## src/rtl/serial_cmp_pkg.sv

```systemverilog
// Shared types and constants for the two-requester bit-serial equality scheduler.
package serial_cmp_pkg;

  localparam int unsigned WIDTH_DEFAULT = 8;

  typedef enum logic [1:0] {
    ST_IDLE   = 2'd0,
    ST_SHIFT  = 2'd1,
    ST_RESULT = 2'd2
  } state_e;

endpackage

```

## src/rtl/serial_eq_core.sv

```systemverilog
// Bit-serial equality accumulator: clear presets the flag, each enabled cycle ANDs in X==Y.
module serial_eq_core (
  input  logic clk,
  input  logic rst,
  input  logic clr,
  input  logic en,
  input  logic x,
  input  logic y,
  output logic eq,
  output logic eq_next
);

  logic eq_q;
  logic eq_d;

  // eq_next lets the caller latch the final result on the same edge as the last bit.
  assign eq_next = eq_q & (x == y);
  assign eq      = eq_q;

  always_comb begin
    // NOTE: defaulting every always_comb output first is what keeps this free of latches.
    eq_d = eq_q;
    if (clr) begin
      eq_d = 1'b1;
    end else if (en) begin
      eq_d = eq_next;
    end
  end

  always_ff @(posedge clk) begin
    // NOTE: non-blocking assignments for every flop so all state updates see pre-edge values.
    if (rst) begin
      eq_q <= 1'b1;
    end else begin
      eq_q <= eq_d;
    end
  end

endmodule

```

## src/rtl/serial_cmp_sched.sv

```systemverilog
// Round-robin scheduler for two requesters sharing one LSB-first serial equality comparator.
module serial_cmp_sched
  import serial_cmp_pkg::*;
#(
  parameter int unsigned WIDTH = WIDTH_DEFAULT
) (
  input  logic             CLK,
  input  logic             RST,
  input  logic             REQ0,
  input  logic [WIDTH-1:0] A0,
  input  logic [WIDTH-1:0] B0,
  input  logic             REQ1,
  input  logic [WIDTH-1:0] A1,
  input  logic [WIDTH-1:0] B1,
  output logic             ACK0,
  output logic             ACK1,
  output logic             BUSY,
  output logic             X,
  output logic             Y,
  output logic             DONE,
  output logic             EQ,
  output logic             ID,
  output logic [7:0]       MATCH_CNT
);

  localparam int unsigned CW = $clog2(WIDTH);
  localparam logic [CW-1:0] CNT_LAST = CW'(WIDTH - 1);

  state_e           state_q, state_d;
  logic [WIDTH-1:0] a_sh_q, a_sh_d;
  logic [WIDTH-1:0] b_sh_q, b_sh_d;
  logic [CW-1:0]    cnt_q, cnt_d;
  logic             gnt_q, gnt_d;
  logic             last_q, last_d;
  logic             ack0_q, ack0_d;
  logic             ack1_q, ack1_d;
  logic             busy_q, busy_d;
  logic             done_q, done_d;
  logic             eq_out_q, eq_out_d;
  logic             id_q, id_d;
  logic [7:0]       mcnt_q, mcnt_d;
  logic             pick1;
  logic             eq_clr, eq_en, eq_flag, eq_next;

  serial_eq_core u_eq_core (
    .clk     (CLK),
    .rst     (RST),
    .clr     (eq_clr),
    .en      (eq_en),
    .x       (a_sh_q[0]),
    .y       (b_sh_q[0]),
    .eq      (eq_flag),
    .eq_next (eq_next)
  );

  // On a tie, grant whoever was not served last; last_q resets to 1 so requester 0 wins first.
  assign pick1 = REQ1 & (~REQ0 | ~last_q);

  always_comb begin
    state_d  = state_q;
    a_sh_d   = a_sh_q;
    b_sh_d   = b_sh_q;
    cnt_d    = cnt_q;
    gnt_d    = gnt_q;
    last_d   = last_q;
    ack0_d   = 1'b0;
    ack1_d   = 1'b0;
    done_d   = 1'b0;
    eq_out_d = eq_out_q;
    id_d     = id_q;
    mcnt_d   = mcnt_q;
    eq_clr   = 1'b0;
    eq_en    = 1'b0;

    case (state_q)
      ST_IDLE: begin
        if (REQ0 || REQ1) begin
          a_sh_d  = pick1 ? A1 : A0;
          b_sh_d  = pick1 ? B1 : B0;
          gnt_d   = pick1;
          last_d  = pick1;
          ack0_d  = ~pick1;
          ack1_d  = pick1;
          cnt_d   = '0;
          eq_clr  = 1'b1;
          state_d = ST_SHIFT;
        end
      end
      ST_SHIFT: begin
        eq_en  = 1'b1;
        a_sh_d = a_sh_q >> 1;
        b_sh_d = b_sh_q >> 1;
        cnt_d  = cnt_q + CW'(1);
        if (cnt_q == CNT_LAST) begin
          state_d  = ST_RESULT;
          done_d   = 1'b1;
          eq_out_d = eq_next;
          id_d     = gnt_q;
          if (eq_next && (mcnt_q != 8'hFF)) begin
            mcnt_d = mcnt_q + 8'd1;
          end
        end
      end
      ST_RESULT: state_d = ST_IDLE;
      default:   state_d = ST_IDLE;
    endcase

    busy_d = (state_d != ST_IDLE);
  end

  always_ff @(posedge CLK) begin
    // NOTE: shift registers are reset too: they drive X/Y directly, which must read 0 outside SHIFT.
    if (RST) begin
      state_q  <= ST_IDLE;
      a_sh_q   <= '0;
      b_sh_q   <= '0;
      cnt_q    <= '0;
      gnt_q    <= 1'b0;
      last_q   <= 1'b1;
      ack0_q   <= 1'b0;
      ack1_q   <= 1'b0;
      busy_q   <= 1'b0;
      done_q   <= 1'b0;
      eq_out_q <= 1'b0;
      id_q     <= 1'b0;
      mcnt_q   <= 8'd0;
    end else begin
      state_q  <= state_d;
      a_sh_q   <= a_sh_d;
      b_sh_q   <= b_sh_d;
      cnt_q    <= cnt_d;
      gnt_q    <= gnt_d;
      last_q   <= last_d;
      ack0_q   <= ack0_d;
      ack1_q   <= ack1_d;
      busy_q   <= busy_d;
      done_q   <= done_d;
      eq_out_q <= eq_out_d;
      id_q     <= id_d;
      mcnt_q   <= mcnt_d;
    end
  end

  // Shift registers are empty after WIDTH shifts, so bit 0 is naturally 0 outside SHIFT.
  assign X         = a_sh_q[0];
  assign Y         = b_sh_q[0];
  assign ACK0      = ack0_q;
  assign ACK1      = ack1_q;
  assign BUSY      = busy_q;
  assign DONE      = done_q;
  assign EQ        = eq_out_q;
  assign ID        = id_q;
  assign MATCH_CNT = mcnt_q;

endmodule

```

## config.mk

```make
export PLATFORM = asap7
export DESIGN_NAME = serial_cmp_sched
export DESIGN_NICKNAME = d
export VERILOG_FILES = /design/src/rtl/serial_cmp_pkg.sv /design/src/rtl/serial_eq_core.sv /design/src/rtl/serial_cmp_sched.sv
export SDC_FILE = /design/constraint.sdc
export NUM_CORES = 1
export LEC_CHECK = 0
export BUFFER_PORTS_ARGS = -buffer_cell BUFx2_ASAP7_75t_R
export CORE_MARGIN = 0.75
export CORE_UTILIZATION = 58
export CORNER = TC
export DETAILED_ROUTE_END_ITERATION = 10
export GPL_TIMING_DRIVEN = 1
export MAX_ROUTING_LAYER = M5
export PLACE_DENSITY = 0.88
export SYNTH_ARGS = -nofsm -noshare
export SYNTH_HDL_FRONTEND = slang
export SYNTH_HIERARCHICAL = 1
export SYNTH_MINIMUM_KEEP_SIZE = 0
export SYNTH_SLANG_ARGS = --single-unit
export TNS_END_PERCENT = 10
```

## constraint.sdc

```tcl
# times in ps, capacitances in fF
create_clock -name CLK -period 760 [get_ports CLK]
set_clock_uncertainty 20 [all_clocks]
set_input_delay 76 -clock CLK [delete_from_list [all_inputs] [get_ports CLK]]
set_output_delay 76 -clock CLK [all_outputs]
set_load 0.5 [all_outputs]
```

==> impl_metrics.yaml <==
run_status:
  status: "finished clean"
clock_tree:
  cts_setup_buffers: 0
  cts_tree: "done"
  cts.path.max_buffers: 2
  post_cts_resized: 0
  clockRootBuffer: "BUFx2"
  h-tree-depth: 2
  hold_buffers: 0
  cts_buffers: 5
  path_clk_slew_ps: 36
  clk_latency_ps: 53
  clkSinkCount: 38
power_and_ir_drop:
  vdd_drop_max_mv: 0.850
  power_density_nw_per_um2: 3620
  p_total_uw: 119
  p_leak_nw: 27.7
detailed_routing:
  vias_per_cell: 5.82
  num_vias: 1846
  drtIter0Drc: 13
  drc: 0
  routed_wl_um: 404
  wl_per_cell_um: 1.27
  ant_nets: 0
  drt-pass1-iter-count: 2
worst_setup_path:
  crit_end: "MATCH_CNT[7]$_SDFFE_PP0P_"
  reg2reg_depth: 5
  crit_fanout: 6
  critPathKind: "reg2reg"
  reg2reg_to: "MATCH_CNT[7]$_SDFFE_PP0P_"
  critical_path.endpoint_type: "register"
  rr_startpoint: "MATCH_CNT[0]$_SDFFE_PP0P_"
  path_buf_inv: 0
  cp_cell_sequence: "OR4x1 -> OR5x1 -> OR3x2 -> OR3x1 -> AOI21x1"
  cpLargestDelayFamily: "simple AND/OR/NAND/NOR gates"
  critPathLaunchType: "register"
  cpPeakStageDelay_ps: 77
  arrival_ps: 334
  cp.depth: 5
  crit_start: "MATCH_CNT[0]$_SDFFE_PP0P_"
  r2r_slack_ps: 443
  cp.required_ps: 776
  cp_slowest_cell: "DFFHQNx1"
floorplan:
  dieWidth_um: 8.41
  rows: 25
  die_h_um: 8.41
  die_area_um2: 70.7
  core_area_um2: 46.3
  start_util_pct: 59.8
  io_pins: 52
synth:
  syn-mean-instance-area_um2: 0.126
  syn_area_um2: 27.7
  yosysWarningCount: 33
  synth_cells: 219
  syn-num-nets: 255
finish:
  drive_gt1_share_pct: 33.7
  final_area_um2: 32.8
  area_growth_pct: 18.4
  layout.nets: 302
  antenna_cells: 0
timing:
  hold_viol: 0
  period_share_pct: 41.7
  finalSetupViolCount: 0
  slew_headroom_pct: 44.7
  fin_crit_ps: 317
  fin_tns_setup_ps: 0
  tightestPinTransition_ps: 177
  slew_violations: 0
  rsz0062_at_grt: "false"
  timing.fmax_ghz: 3.15
global_routing:
  grt_overflow: 0
  grt.busiest_layer: "M3"
  grt_max_degree: 25
  grt_pass1_vias: 1906
  m4_usage_pct: 2.41
  grt_util_m3_pct: 16.1
  grt_usage_pct: 10.2
  grt_pass1_wl_um: 719
  m2_usage_pct: 15.8
place:
  dp_hpwl_um: 323
  place_area_um2: 32.1
  place.gp.congestion: 0.602
  port_buffers: 51
flow_run:
  drv_cap: 0
min_path:
  hold_class: "reg2reg"
==> report_power, final <==
| part | internal (mW) | switching, mW |
|---|---|---|
| clock network | 0.0139 | 0.0189 |
| registers | 0.0627 | 0.00194 |
| logic | 0.00986 | 0.0115 |
| total | 0.0864 | 0.0324 |
==> worst min-delay path by stage <==
stage,end,cells after the start,startpoint,slack (ps)
after floorplan,MATCH_CNT[7]$_SDFFE_PP0P_,1,MATCH_CNT[7]$_SDFFE_PP0P_,35
after global placement,MATCH_CNT[7]$_SDFFE_PP0P_,1,MATCH_CNT[7]$_SDFFE_PP0P_,38
after detailed placement,MATCH_CNT[7]$_SDFFE_PP0P_,1,MATCH_CNT[7]$_SDFFE_PP0P_,39
after CTS,b_sh_q[2]$_SDFFE_PP0P_,4,B1[2],38
after global routing,b_sh_q[3]$_SDFFE_PP0P_,4,B1[3],36
final,MATCH_CNT[7]$_SDFFE_PP0P_,1,MATCH_CNT[7]$_SDFFE_PP0P_,38
==> per-stage QoR <==
stage | util, % | std cells | hold WS [ps] | worst slack, ps
floorplan | - | 219 | 35.3 | 461
global placement | 69.3 | 309 | 38.4 | 438
finish | 70.8 | 317 | 37.7 | 443
detailed placement | 69.3 | 309 | 38.8 | 432
CTS | 70.8 | 317 | 37.8 | 444
global route | 70.8 | 317 | 36.4 | 434
==> registers in the layout, indices dropped and copies added (netlist names) <==
signal,cells
MATCH_CNT,8
a_sh_q,8
b_sh_q,8
cnt_q,3
state_q,2
ACK0,1
ACK1,1
BUSY,1
DONE,1
EQ,1
ID,1
gnt_q,1
last_q,1
u_eq_core/eq,1
==> routing by layer <==
layer | wire length (um) | part of all wire (%)
M7 | 0 | 0
M6 | 0 | 0
M5 | 22 | 5.4
M4 | 23 | 5.7
M3 | 193 | 48
M2 | 163 | 40
==> cells in the final DEF (no fill, tap or decap) <==
cell type,n
BUFx2,56
OA211x2,1
OA22x2,14
AND2x2,6
AO21x1,21
OR3x1,7
XNOR2x1,2
NOR2x1,7
AND3x1,6
OA21x2,5
AND2x4,1
OAI21x1,5
DFFHQNx1,38
AOI21x1,19
OR5x1,2
OR2x2,2
NAND2x1,39
OR3x2,1
OR4x1,4
INVx1,26
BUFx4f,3
AND3x2,1
XOR2x1,1
==> area by class of cell <==
type / count / area [um^2]
clock buffer: 8 / 0.714
fill: 258 / 13.5
multi-input combinational: 144 / 14.7
tap: 50 / 1.46
timing repair buffer: 51 / 3.72
sequential: 38 / 11.1
inverter: 26 / 1.14
No activity file was read; power rests on OpenSTA's default activity.
